[src/rtl/fetch_unit.sv]
// Instruction fetch stage: PC generation, single-outstanding imem requests,
// a 2-entry instruction buffer toward decode, and redirect flushing.
module fetch_unit #(
  parameter int                    INST_WIDTH = 32,
  parameter int                    OPCODE     = 7,
  parameter int                    ADDR_WIDTH = 32,
  parameter logic [ADDR_WIDTH-1:0] RESET_PC   = '0
) (
  input  logic                  clk_i,
  input  logic                  rst_ni,
  output logic                  imem_req_o,
  output logic [ADDR_WIDTH-1:0] imem_addr_o,
  input  logic                  imem_gnt_i,
  input  logic                  imem_rvalid_i,
  input  logic [INST_WIDTH-1:0] imem_rdata_i,
  input  logic                  redirect_i,
  input  logic [ADDR_WIDTH-1:0] redirect_pc_i,
  output logic                  inst_valid_o,
  input  logic                  inst_ready_i,
  output logic [INST_WIDTH-1:0] inst_o,
  output logic [OPCODE-1:0]     opcode_o,
  output logic [ADDR_WIDTH-1:0] pc_o
);

  typedef enum logic [1:0] {BOOT, REQ, WAIT} state_t;

  state_t                state_q, state_d;
  logic [ADDR_WIDTH-1:0] pc_q, pc_d;
  logic                  drop_q, drop_d;
  logic [ADDR_WIDTH-1:0] fifo_pc   [2];
  logic [INST_WIDTH-1:0] fifo_inst [2];
  logic                  rd_ptr_q, wr_ptr_q;
  logic [1:0]            count_q;
  logic                  fire, push, pop;
  logic [ADDR_WIDTH-1:0] redirect_target;

  assign redirect_target = redirect_pc_i & ~ADDR_WIDTH'(3);

  // A new request is only offered when the buffer can absorb its response.
  assign imem_req_o   = (state_q == REQ) && (count_q != 2'd2);
  assign imem_addr_o  = pc_q;
  assign fire         = imem_req_o && imem_gnt_i;

  assign inst_valid_o = (count_q != 2'd0);
  assign pop          = inst_valid_o && inst_ready_i;
  assign inst_o       = inst_valid_o ? fifo_inst[rd_ptr_q] : '0;
  assign pc_o         = inst_valid_o ? fifo_pc[rd_ptr_q]   : '0;
  assign opcode_o     = inst_o[OPCODE-1:0];

  always_comb begin
    state_d = state_q;
    pc_d    = pc_q;
    drop_d  = drop_q;
    push    = 1'b0;
    case (state_q)
      BOOT: state_d = REQ;
      REQ: begin
        if (fire) state_d = WAIT;
      end
      WAIT: begin
        if (imem_rvalid_i) begin
          state_d = REQ;
          if (drop_q) begin
            drop_d = 1'b0;
          end else begin
            push = 1'b1;
            pc_d = pc_q + ADDR_WIDTH'(4);
          end
        end
      end
      default: state_d = BOOT;
    endcase
    // Redirect wins over everything; only a still-unanswered request needs dropping.
    if (redirect_i) begin
      pc_d = redirect_target;
      push = 1'b0;
      if ((state_q == REQ && fire) || (state_q == WAIT && !imem_rvalid_i))
        drop_d = 1'b1;
    end
  end

  always_ff @(posedge clk_i or negedge rst_ni) begin
    if (!rst_ni) begin
      state_q <= BOOT;
      pc_q    <= RESET_PC;
      drop_q  <= 1'b0;
    end else begin
      state_q <= state_d;
      pc_q    <= pc_d;
      drop_q  <= drop_d;
    end
  end

  always_ff @(posedge clk_i or negedge rst_ni) begin
    if (!rst_ni) begin
      rd_ptr_q <= 1'b0;
      wr_ptr_q <= 1'b0;
      count_q  <= 2'd0;
    end else if (redirect_i) begin
      rd_ptr_q <= 1'b0;
      wr_ptr_q <= 1'b0;
      count_q  <= 2'd0;
    end else begin
      if (push) wr_ptr_q <= ~wr_ptr_q;
      if (pop)  rd_ptr_q <= ~rd_ptr_q;
      case ({push, pop})
        2'b10:   count_q <= count_q + 2'd1;
        2'b01:   count_q <= count_q - 2'd1;
        default: count_q <= count_q;
      endcase
    end
  end

  // Storage needs no reset: the head is masked while the buffer is empty.
  always_ff @(posedge clk_i) begin
    if (push) begin
      fifo_pc[wr_ptr_q]   <= pc_q;
      fifo_inst[wr_ptr_q] <= imem_rdata_i;
    end
  end

endmodule
[config.mk]
export PLATFORM = asap7
export DESIGN_NAME = fetch_unit
export DESIGN_NICKNAME = d
export VERILOG_FILES = /design/src/rtl/fetch_unit.sv
export SDC_FILE = /design/constraint.sdc
export NUM_CORES = 1
export LEC_CHECK = 0
export ABC_AREA = 1
export BUFFER_PORTS_ARGS = -buffer_cell BUFx2_ASAP7_75t_R
export CORE_MARGIN = 2
export CORE_UTILIZATION = 50
export CORNER = BC
export DETAILED_ROUTE_END_ITERATION = 10
export GPL_ROUTABILITY_DRIVEN = 0
export PLACE_DENSITY_LB_ADDON = 0.25
export SLEW_MARGIN = 5
export SYNTH_ARGS = -nofsm -noshare
export SYNTH_HDL_FRONTEND = slang
export SYNTH_SLANG_ARGS = --single-unit
export TNS_END_PERCENT = 30
[constraint.sdc]
# times in ps, capacitances in fF
create_clock -name clk_i -period 180 [get_ports clk_i]
set_clock_uncertainty 5 [all_clocks]
set_input_delay 0 -clock clk_i [delete_from_list [all_inputs] [get_ports clk_i]]
set_output_delay 0 -clock clk_i [all_outputs]
set_load 1 [all_outputs]
-- Word level (Yosys, flattened, before mapping)
Memories as Yosys holds them, arrays and structs flattened.
Cells that the tools add are included.
- output and inout port bits: 105
- latch bits: 0
- bits in writable memories: 128
- input bits: 70
- memories kept: 2
- bits in read-only memories: 0
- flip-flop bits (word level): 39
- word-level logic and storage cells: 62
- memories (memory ; depth ; width ; rd ports ; clocked after Yosys merged registers in ; wr ports ; line ; text):
    fifo_inst ; 2 ; 32 ; 1 ; 0 ; 1 ; 31 ; logic [INST_WIDTH-1:0] fifo_inst [2];
    fifo_pc ; 2 ; 32 ; 1 ; 0 ; 1 ; 30 ; logic [ADDR_WIDTH-1:0] fifo_pc [2];
- div/mod/pow operators: 0
- magnitude comparators: 0
- bitwise logic cells: 2
- equal/unequal tests: 8
- shift-type cells: 0
- add/subtract/negate cells: 3
- reduce and logical (&&, ||, !) cells: 16
- multipliers: 0
- mux-type cells: 25
- operator list (cell ; count):
    32-bit 2-to-1 mux ; 6
    32-bit by 3-bit adder with 32-bit output (second input constant) ; 1
    1-bit 2-to-1 mux ; 14
    2-bit nonzero test ; 5
    2-bit inequality test (second input constant) ; 4
    2-bit 2-to-1 mux ; 3
    2-bit one-hot mux with 3 select lines ; 1
    1-bit logical AND ; 5
    2-bit by 1-bit == test with 1-bit output (second input constant) ; 2
    2-bit == test (second input constant) ; 2
    2-bit one-hot mux with 2 select lines ; 1
    3-bit AND reduction ; 1
    3-bit nonzero test ; 1
    2-bit by 1-bit adder with 2-bit output (second input constant) ; 1
    2-bit zero test ; 1
    1-bit NOT ; 2
    2-bit AND reduction ; 1
    2-bit by 1-bit subtractor with 2-bit output (second input constant) ; 1
    1-bit zero test ; 1
    1-bit logical OR ; 1

-- Depth between registers and ports, before layout
Gate-level depths: netlist of run 1.
- depth in word-level cells: 7
- gate-level depth with buffers: 8

-- Worst setup path before layout of run 1
Ideal clock, no wire load.
- kind: register -> register
- start: register pc_q[2] (netlist: imem_addr_o[2])
- end: register pc_q[18] (netlist: imem_addr_o[18])
- cell stages (with the launch flop): 7
- data required time: 159.6 ps
- data arrival time: 176.9 ps
- path slack: -17.4 ps
- cells stage by stage: DFFASRHQNx1 NOR2x2 NAND2x1 NOR2x1 NAND2x2 XOR2x2 OAI21x1
- word-level cells in the longest chain between the ends: 5
- RTL lines (what ; line ; text):
    start: declaration ; 28 ; logic [ADDR_WIDTH-1:0] pc_q, pc_d;
    start signal: assignment ; 89 ; pc_q <= pc_d;
    32-bit by 3-bit adder with 32-bit output ; 67 ; pc_d = pc_q + ADDR_WIDTH'(4);
    32-bit 2-to-1 mux ; 63 ; if (drop_q) begin
    32-bit 2-to-1 mux ; 61 ; if (imem_rvalid_i) begin
    32-bit 2-to-1 mux ; 55 ; case (state_q)
    32-bit 2-to-1 mux ; 74 ; if (redirect_i) begin
No other way between the ends. The select of a mux whose other input is x is not followed.
A chain may end at the register's enable or synchronous reset.

-- Final worst setup path of run 1
- start: register count_q[1]
- end: output port inst_o[7]
- word-level cells in the longest chain between the ends: 2
- RTL lines (what ; line ; text):
    start: declaration ; 33 ; logic [1:0] count_q;
    start signal: assignment ; 107 ; 2'b10: count_q <= count_q + 2'd1;
    start signal: assignment ; 108 ; 2'b01: count_q <= count_q - 2'd1;
    start signal: assignment ; 109 ; default: count_q <= count_q;
    2-bit nonzero test ; 44 ; assign inst_valid_o = (count_q != 2'd0);
    32-bit 2-to-1 mux ; 46 ; assign inst_o = inst_valid_o ? fifo_inst[rd_ptr_q] : '0;
    end: declaration ; 20 ; output logic [INST_WIDTH-1:0] inst_o,
No other way between the ends.

==> metrics, run 1 <==
IO Port Bufs 168; dpl hpwl 1958 um; critical path launch point type flip-flop; Ant. Diodes 0; Top delay family on crit path flip-flops; clock latency at the later pin of the worst-skew pair 64 ps; H-tree Lvls 4; Peak VDD IR 9.848 mV; CTS tree done; drt wl/cell 2.059 um; top cell type by total area after synthesis DFFHQNx1; nets 1503; GRT overflow 0; HP Class primary input to flip-flop; CP arrival 209 ps; CP max stage delay 45 ps; setup_tns -2784 ps; Max Cap Viol 0; synth top area cells DFFHQNx1 (31%), AO21x1 (14%), NOR2x1 (13%), DFFASRHQNx1 (12%), AOI21x1 (7.2%); initial DRC count 180; CTS root buf BUFx4; Required @ worst endpoint 175 ps; Final Core Density 73.68%; die area 372.8 um2; commonest non-fill, non-tap cell in the layout BUFx2; Die X-Extent 19.31 um; CP Cell Sequence AND2x4, BUFx4f, AO21x1, AOI21x1, BUFx3; global-route wire length before repair 4667 um; fraction of layout cells with a size suffix above 1 44.74%; fin. max-slew vios 0; failing checks setup timing; clock period minus worst slack 214.0 ps; Crit path buffers/inverters 2; synthesized area 117.2 um2; Tcrit/Tclk final 118.9%; Synth Warn # 1; area grow syn2layout 44.78%; total power 5.214 mW; critical path class flip-flop to output port; CTS Buf Count 17; routed vias/inst 6.623; gr usage total 9.695%; worst setup margin -33.98 ps; pin slew with the least headroom to its limit 125.4 ps; Avg Inst Size Synth 0.1336 um2; Setup-failing EPs final 194; Ports 175; Synth top area share 30.86%; Cell Pwr Density 30730 nW/um2; DR pass1 iterations 4; final hold violations 0; RSZ-0062 raised after global routing true; number of global-route vias before repair 9077; pin count of the biggest net entering global routing 63; CTS sink cnt 161; Initial Util 50.89%; Synth Register Bits 161; nature of the critical path endpoint output port; Leak 104.4 nW; Clock Path Buffers 2; CTS clk-pin slew, worst paths 14 ps; CP Max Fanout 15; Core ar. 230.2 um2; # DRC 0; most frequent cells in the layout BUFx2 (447), AO21x1 (194), NOR2x1 (167); max_slew headroom 60.81%; library cells used by synthesis 29; Detail Route Antenna Nets 0; final WL 3208 um; critical path's slowest cell DFFASRHQNx1; Seq/Total Area, Yosys 42.83%; Die Y-Extent 19.31 um; Post-Synthesis Cells 877; status complete, but fails checks; # fillers 1051; fmax 4673 MHz; num rows 56; hold slack 3.190 ps; total number of vias 10320
==> logic make-up after synthesis <==
logic type                after synthesis  synth area share [%]
AOI/OAI and AO/OA                     335                 29.23
xor gates and xnor gates               16                 2.190
other                                   2               0.07465
and+or+nand+nor                       247                 18.94
buffers and inverters                 116                 6.744
DFF                                   161                 42.83
==> sequential cells by signal, indices dropped and copies added (netlist names) <==
register,flops
drop_q,1
state_q,2
count_q,2
rd_ptr_q,1
fifo_pc,60
wr_ptr_q,1
imem_addr_o,30
fifo_inst,64
==> layout make-up <==
class	count	area [um2]	share of cell area (%)
Inverter	50	2.304	1.358
Multi-Input combinational cell	598	59.31	34.96
Tap cell	112	3.266	1.925
Tie cell	41	1.793	1.057
Clock inverter	7	1.152	0.6789
Timing Repair Buffer	564	45.39	26.75
Sequential cell	161	50.18	29.58
Clock buffer	25	6.255	3.687
==> stage by stage <==
stage               std cells  cell area (um2)  setup slack [ps]
finish                   1558            169.7            -33.98
global route             1558            169.7            -40.15
CTS                      1471            162.8            -31.70
detailed placement       1190            135.5            -8.469
global placement         1190            135.5            -4.733
floorplan                 916            119.4            -8.467
==> repair_timing <==
| item | CTS | global route |
|---|---|---|
| setup buffers | 0 | 1 |
| setup endpoints to repair | 189 | 223 |
| pin swaps | 3 | 11 |
| hold endpoints to repair | 139 | 29 |
| hold buffers | 247 | 83 |
| resized for setup | 70 | 9 |
| cloned | 2 | 3 |
==> worst register-to-register path, stage by stage (launching register included) <==
cell,delay [ps]
DFFASRHQNx1,53
AND4x2,34
NAND2x2,13
NOR2x2,19
BUFx10,26
NOR2x1,24
AO21x1,17
==> final timing paths <==
path / start / to / slack (ps) / cells past startpoint
worst max-delay path: count_q[1] / inst_o[7] / -34 / 5
worst min-delay path: redirect_pc_i[20] / imem_addr_o[20] / 3 / 8
worst max register to register: state_q[0] / fifo_inst[1][8] / -14 / 6
worst min register to register: fifo_pc[1][13] / fifo_pc[1][13] / 44 / 2
max in group asynchronous: rst_ni / imem_addr_o[7] / 128 / 6
min in group asynchronous: rst_ni / imem_addr_o[21] / 8 / 6
==> per-layer routing <==
| layer | vias up | wire length [um] | GRT usage, % |
|---|---|---|---|
| M1 | 3986 | - | - |
| M2 | 5530 | 1130 | 21.74 |
| M3 | 673 | 1597 | 19.73 |
| M4 | 130 | 355 | 3.039 |
| M5 | 0 | 124 | 2.680 |
| M6 | 0 | 0 | 0 |
| M7 | - | 0 | 0 |
==> power breakdown <==
group | internal [mW] | leakage, nW | switching [mW] | total [mW]
clock network | 1.04 | 6.77 | 0.591 | 1.63
registers | 1.82 | 20.5 | 0.276 | 2.10
logic | 0.835 | 77.2 | 0.653 | 1.49
total | 3.69 | 104 | 1.52 | 5.21
==> cells in the mapped netlist <==
master and instances:
OAI22x1 1, BUFx6f 2, BUFx4f 12, DFFASRHQNx1 37, DFFHQNx1 124, AND3x1 6
NAND3x1 2, NOR2x1 170, NAND2x2 2, NAND2x1 40, XOR2x2 13, AND2x2 15
AOI21x1 72, TIELOx1 1, OAI21x1 38, XNOR2x2 3, TIEHIx1 1, OR4x1 1
OA21x2 1, INVx1 48, AOI22x1 27, AND4x1 7, BUFx3 14, AO21x1 194
AO22x1 2, AND4x2 1, INVx2 2, NOR2x2 3, BUFx2 38
(Power assumes the default switching activity.)
==> inputs of run 2 (changes only) <==
Settings changed: CORE_ASPECT_RATIO from default to 1.2.
==> run 2 against run 1 <==
Effect of this change: the run still ends with setup timing unresolved; utilization grew 0.43 points; clock-buffer cell count is the same; design area shrank 0.15%; register-to-register slack lost 2 ps; sequential cell count is the same; worst setup slack lost 2.0 ps; non-clock buffer count grew 1; die area grew 0.13%; largest power group unchanged; critical path depth is the same; clock power shrank 15%.
==> metrics, run 2 (synthesis gave the netlist of run 1 again) <==
fin. max-slew vios 0 (unchanged); Ant. Diodes 0 (unchanged); hold slack 2.716 ps (-0.4742 ps); Peak VDD IR 11.39 mV (+16%); Top reg by flops fifo_inst; fmax 4630 MHz (-0.93%); Tcrit/Tclk final 120.0% (+1.1 points); final WL 3183 um (-0.78%); total number of vias 10200 (-1.2%); IO Port Bufs 168 (unchanged); number of global-route vias before repair 9213 (+1.5%); cell internal pwr 3.542 mW (-4.1%); Reg power frac 41.9% (+1.7 points); Clock Path Buffers 2 (unchanged); critical path class flip-flop to output port; CTS clk-pin slew, worst paths 13 ps (-2 ps); P_sw 1.465 mW (-3.7%); Ports 175 (unchanged); gr usage total 9.566% (-0.13 points); Required @ worst endpoint 175 ps (about the same); HP Class primary input to flip-flop; max_slew headroom 56.15% (-4.7 points); Seq. cell area 50.18 um2 (unchanged); CTS tree done; reg-to-reg setup timing slack -16 ps (-2 ps); nets 1504 (+0.067%); CTS sink cnt 161 (unchanged); final hold violations 0 (unchanged); Detail Route Antenna Nets 0 (unchanged); CTS root buf BUFx4; clock period minus worst slack 216.0 ps (+2.009 ps); Leak 105.0 nW (+0.55%); dpl cell area 136.3 um2 (+0.58%); RSZ-0062 raised after global routing true; status complete, but fails checks; GRT overflow 0 (unchanged); Initial Util 51.27% (+0.37 points); critical path launch point type flip-flop; global-route wire length before repair 4688 um (+0.45%); Die X-Extent 17.97 um (-6.9%); num rows 61 (+8.9%); clock share of power 27.8% (-3.4 points); Max Cap Viol 0 (unchanged); die area 373.3 um2 (+0.13%); placed insts 1199 (+0.76%); Largest register FFs 64 (unchanged); most frequent cells in the layout BUFx2 (431), AO21x1 (194), NOR2x1 (165); Gate power share 30.3% (+1.7 points); clock latency at the later pin of the worst-skew pair 63 ps (about the same); Sw Share 29.25% (+0.088 points); Cell Pwr Density 29550 nW/um2 (-3.8%); Die Y-Extent 20.77 um (+7.6%); commonest non-fill, non-tap cell in the layout BUFx2; CP Max Fanout 16 (+1); Core ar. 228.6 um2 (-0.73%); drt wl/cell 2.031 um (-1.3%); routed vias/inst 6.507 (-1.8%); Final Core Density 74.11% (+0.43 points); failing checks setup timing; CTS Buf Count 17 (unchanged); area grow syn2layout 44.57%; # fillers 1051 (unchanged); DR pass1 iterations 4 (unchanged); Setup-failing EPs final 174 (-10%); fraction of layout cells with a size suffix above 1 45.05% (+0.31 points); Post-Layout Cell Count 1567 (+0.58%); # DRC 0 (unchanged); area of the multi-input gates 59.54 um2 (+0.39%); worst setup margin -35.99 ps (-2.009 ps); total power 5.007 mW (-4.0%); H-tree Lvls 4 (unchanged); pin count of the biggest net entering global routing 63 (unchanged); initial DRC count 121 (-33%); pin slew with the least headroom to its limit 140.3 ps (+14.89 ps); CP arrival 211 ps (+2 ps); dpl hpwl 1957 um (about the same); post-layout instance area 169.4 um2 (-0.15%); nature of the critical path endpoint output port
run 2: changes by cell type in the layout (fill, tap and decap cells not counted), moves of 2 or more:
cell / change
NAND2x1: -2
INVx3: +3
INVx6: -2
NOR2x1: -2
BUFx4f: +3
BUFx2: -16
NOR2x2: +2
CKINVDCx5p33: -2
BUFx3: +23
BUFx8: -2
BUFx6f: -8
NAND2x2: +2
run 2: routing by layer:
| metal | part of all wire, % | vias up | global-route usage (%) | routed length (um) |
|---|---|---|---|---|
| M1 | - | 3986 | - | - |
| M2 | 33 | 5433 | 20.17 | 1064 |
| M6 | 0 | 0 | 0 | 0 |
| M5 | 3.9 | 0 | 2.631 | 124 |
| M7 | 0 | - | 0 | 0 |
| M3 | 52 | 648 | 20.57 | 1666 |
| M4 | 10 | 129 | 2.940 | 328 |
run 2: what timing repair did:
| item | CTS | global route |
|---|---|---|
| hold endpoints to repair | 138 | 29 |
| pin swaps | 9 | 9 |
| setup buffers | 1 | 3 |
| gates cloned | 2 | 1 |
| gates resized for setup | 54 | 44 |
| endpoints found under the setup margin | 103 | 217 |
| hold buffers | 247 | 84 |
run 2: area by class of cell:
class	instances	area share (%)
multi-input combinational	598	35.15
sequential	161	29.62
timing repair buffer	565	27.27
clock buffer	25	3.193
tap	122	2.100
inverter	50	1.368
tie	41	1.059
clock inverter	5	0.2324
run 2: stage by stage:
step,TNS [ps],worst slack (ps)
floorplan,-876.9,-8.467
global placement,0,0.2076
detailed placement,-10.47,-1.457
CTS,-2135,-33.05
global route,-3700,-42.33
finish,-2577,-35.99
run 2: final timing paths:
check / cells past startpoint / startpoint / endpoint
setup / recovery: 5 / count_q[0] / inst_o[6]
hold / removal: 7 / redirect_pc_i[5] / imem_addr_o[5]
setup reg to reg: 7 / state_q[1] / imem_addr_o[29]
hold reg to reg: 2 / fifo_pc[1][6] / fifo_pc[1][6]
max in group asynchronous: 6 / rst_ni / imem_addr_o[2]
min in group asynchronous: 6 / rst_ni / imem_addr_o[24]
run 2: power by group through the flow:
stage | clock network, mW | registers [mW] | logic, mW
floorplan | 0 | 2.12 | 0.934
global placement | 0 | 2.13 | 1.24
detailed placement | 0 | 2.13 | 1.25
CTS | 1.40 | 2.09 | 1.43
global route | 1.44 | 2.11 | 1.59
finish | 1.39 | 2.10 | 1.52
run 2: critical path, stage by stage, from the launching register on:
cell	delay, ps
DFFASRHQNx1	46
AND2x4	23
BUFx16f	19
AO21x1	21
AOI21x1	13
BUFx3	16
==> inputs of run 3 (changes only) <==
Settings changed: RECOVER_POWER from default to 100.
==> run 3 against run 2 <==
Effect of this change: the flow still finishes with violations (setup timing); global-route usage unchanged; power hardly changed; combinational power about the same; critical endpoint unchanged.
==> metrics, run 3 (synthesis gave the netlist of run 1 again) <==
Required @ worst endpoint 175 ps (about the same); Peak VDD IR 11.39 mV (about the same); num rows 61 (unchanged); nets 1504 (unchanged); CP startpoint count_q[0]; CTS sink cnt 161 (unchanged); # fillers 1053 (+0.19%); fin. max-slew vios 0 (unchanged); pre-CTS WS -1.457 ps (unchanged); Cell Pwr Density 29550 nW/um2 (about the same); initial DRC count 121 (unchanged); critical path class flip-flop to output port; Worst setup endpoint inst_o[6]; routed vias/inst 6.504 (about the same); Seq. cell area 50.18 um2 (unchanged); Core ar. 228.6 um2 (unchanged); status complete, but fails checks; HP Class primary input to flip-flop; Largest register FFs 64 (unchanged); nature of the critical path endpoint output port; commonest non-fill, non-tap cell in the layout BUFx2; gr usage total 9.566% (unchanged); Clock Path Buffers 2 (unchanged); Max Cap Viol 0 (unchanged); Worst Reg-to-Reg Cells 7 (unchanged); clock latency at the later pin of the worst-skew pair 63 ps (about the same); setup_tns -2578 ps (-0.4800 ps); # DRC 0 (unchanged); pin slew with the least headroom to its limit 140.3 ps (-0.01526 ps); drt wl/cell 2.031 um (about the same); most frequent cells in the layout BUFx2 (433), AO21x1 (194), NOR2x1 (165); pin count of the biggest net entering global routing 63 (unchanged); area grow syn2layout 44.54% (about the same); Ports 175 (unchanged); critical path launch point type flip-flop; reg-to-reg setup timing slack -16 ps (about the same); CTS clk-pin slew, worst paths 13 ps (about the same); final hold violations 0 (unchanged); Detail Route Antenna Nets 0 (unchanged); CTS root buf BUFx4; reg-to-reg startpoint state_q[1]; CP Max Fanout 16 (unchanged); Setup-failing EPs final 174 (unchanged); IO Port Bufs 168 (unchanged); critical path's slowest cell DFFASRHQNx1; Ant. Diodes 0 (unchanged); total number of vias 10190 (-0.039%); CP max stage delay 46 ps (about the same); max_slew headroom 56.16% (about the same); CP Cell Sequence AND2x4, BUFx16f, AO21x1, AOI21x1, BUFx3; Top reg by flops fifo_inst; H-tree Lvls 4 (unchanged); clock period minus worst slack 216.0 ps (+0.008600 ps); Leak 104.9 nW (about the same); fmax 4630 MHz (about the same); dpl hpwl 1957 um (unchanged); global-route wire length before repair 4688 um (unchanged); Worst R2R End imem_addr_o[29]; CP arrival 211 ps (about the same); die area 373.3 um2 (unchanged); CTS tree done; DR pass1 iterations 4 (unchanged); Tcrit/Tclk final 120.0% (about the same); RSZ-0062 raised after global routing true; area of the multi-input gates 59.54 um2 (unchanged); Die X-Extent 17.97 um (unchanged); Die Y-Extent 20.77 um (unchanged); final WL 3182 um (about the same); failing checks setup timing; number of global-route vias before repair 9213 (unchanged); Initial Util 51.27% (unchanged); CTS Buf Count 17 (unchanged); fraction of layout cells with a size suffix above 1 45.05% (unchanged); GRT overflow 0 (unchanged); worst setup margin -36.00 ps (-0.008600 ps)
-- run 3: power breakdown --
part | total (mW) | switching (mW) | internal (mW)
Clock | 1.39 | 0.529 | 0.862
Combinational | 1.52 | 0.661 | 0.856
Sequential | 2.10 | 0.275 | 1.82
Total | 5.01 | 1.46 | 3.54
-- run 3: cell type report --
| class | instances | area share (%) |
|---|---|---|
| multi-input combinational | 598 | 35.16 |
| sequential | 161 | 29.63 |
| clock buffer | 25 | 3.194 |
| tap | 122 | 2.100 |
| tie | 41 | 1.059 |
| clock inverter | 5 | 0.2324 |
| timing repair buffer | 565 | 27.26 |
| inverter | 50 | 1.369 |
-- run 3: what timing repair did --
action,4_1_cts,5_1_grt
hold endpoints to repair,138,29
pin swaps,9,9
resized for setup,54,44
hold buffers,247,84
endpoints found under the setup margin,103,217
setup buffers,1,3
cloned,2,1
-- run 3: worst max-delay path: cells and delay by family (launching register included) --
family,cells,cell delay [ps]
DFF,1,46
buffers and inverters,2,35
AOI/OAI and AO/OA,2,33
and+or+nand+nor,1,23
-- run 3: metrics by stage --
step           cells  hold slack (ps)  total power, mW  util [%]  area [um2]
6_report        1567            2.710            5.006     74.10       169.4
5_1_grt         1567          -0.6121            5.139     74.10       169.4
4_1_cts         1479           -34.95            4.919     70.77       161.8
3_5_place_dp    1199            9.764            3.380     59.62       136.3
3_3_place_gp    1199            9.649            3.369     59.62       136.3
2_1_floorplan    916           -21.90            3.053         -       119.4
-- run 3: worst min path at each step --
| stage | depth (start not counted) | endpoint | slack [ps] | from |
|---|---|---|---|---|
| after global placement | 3 | imem_addr_o[21] | 10 | redirect_pc_i[21] |
| after CTS | 5 | imem_addr_o[13] | -35 | redirect_pc_i[13] |
| after detailed placement | 3 | imem_addr_o[19] | 10 | redirect_pc_i[19] |
| after floorplan | 0 | count_q[0] | -22 | rst_ni |
| after global routing | 7 | imem_addr_o[5] | -0.6 | redirect_pc_i[5] |
| final | 7 | imem_addr_o[5] | 3 | redirect_pc_i[5] |
-- run 3: per-layer routing --
layer	GRT usage, %	wire (um)	share of wire (%)	vias to the layer above
M1	-	-	-	3986
M2	20.17	1065	33	5431
M3	20.57	1665	52	646
M4	2.940	328	10	129
M5	2.631	124	3.9	0
M6	0	0	0	0
M7	0	0	0	-
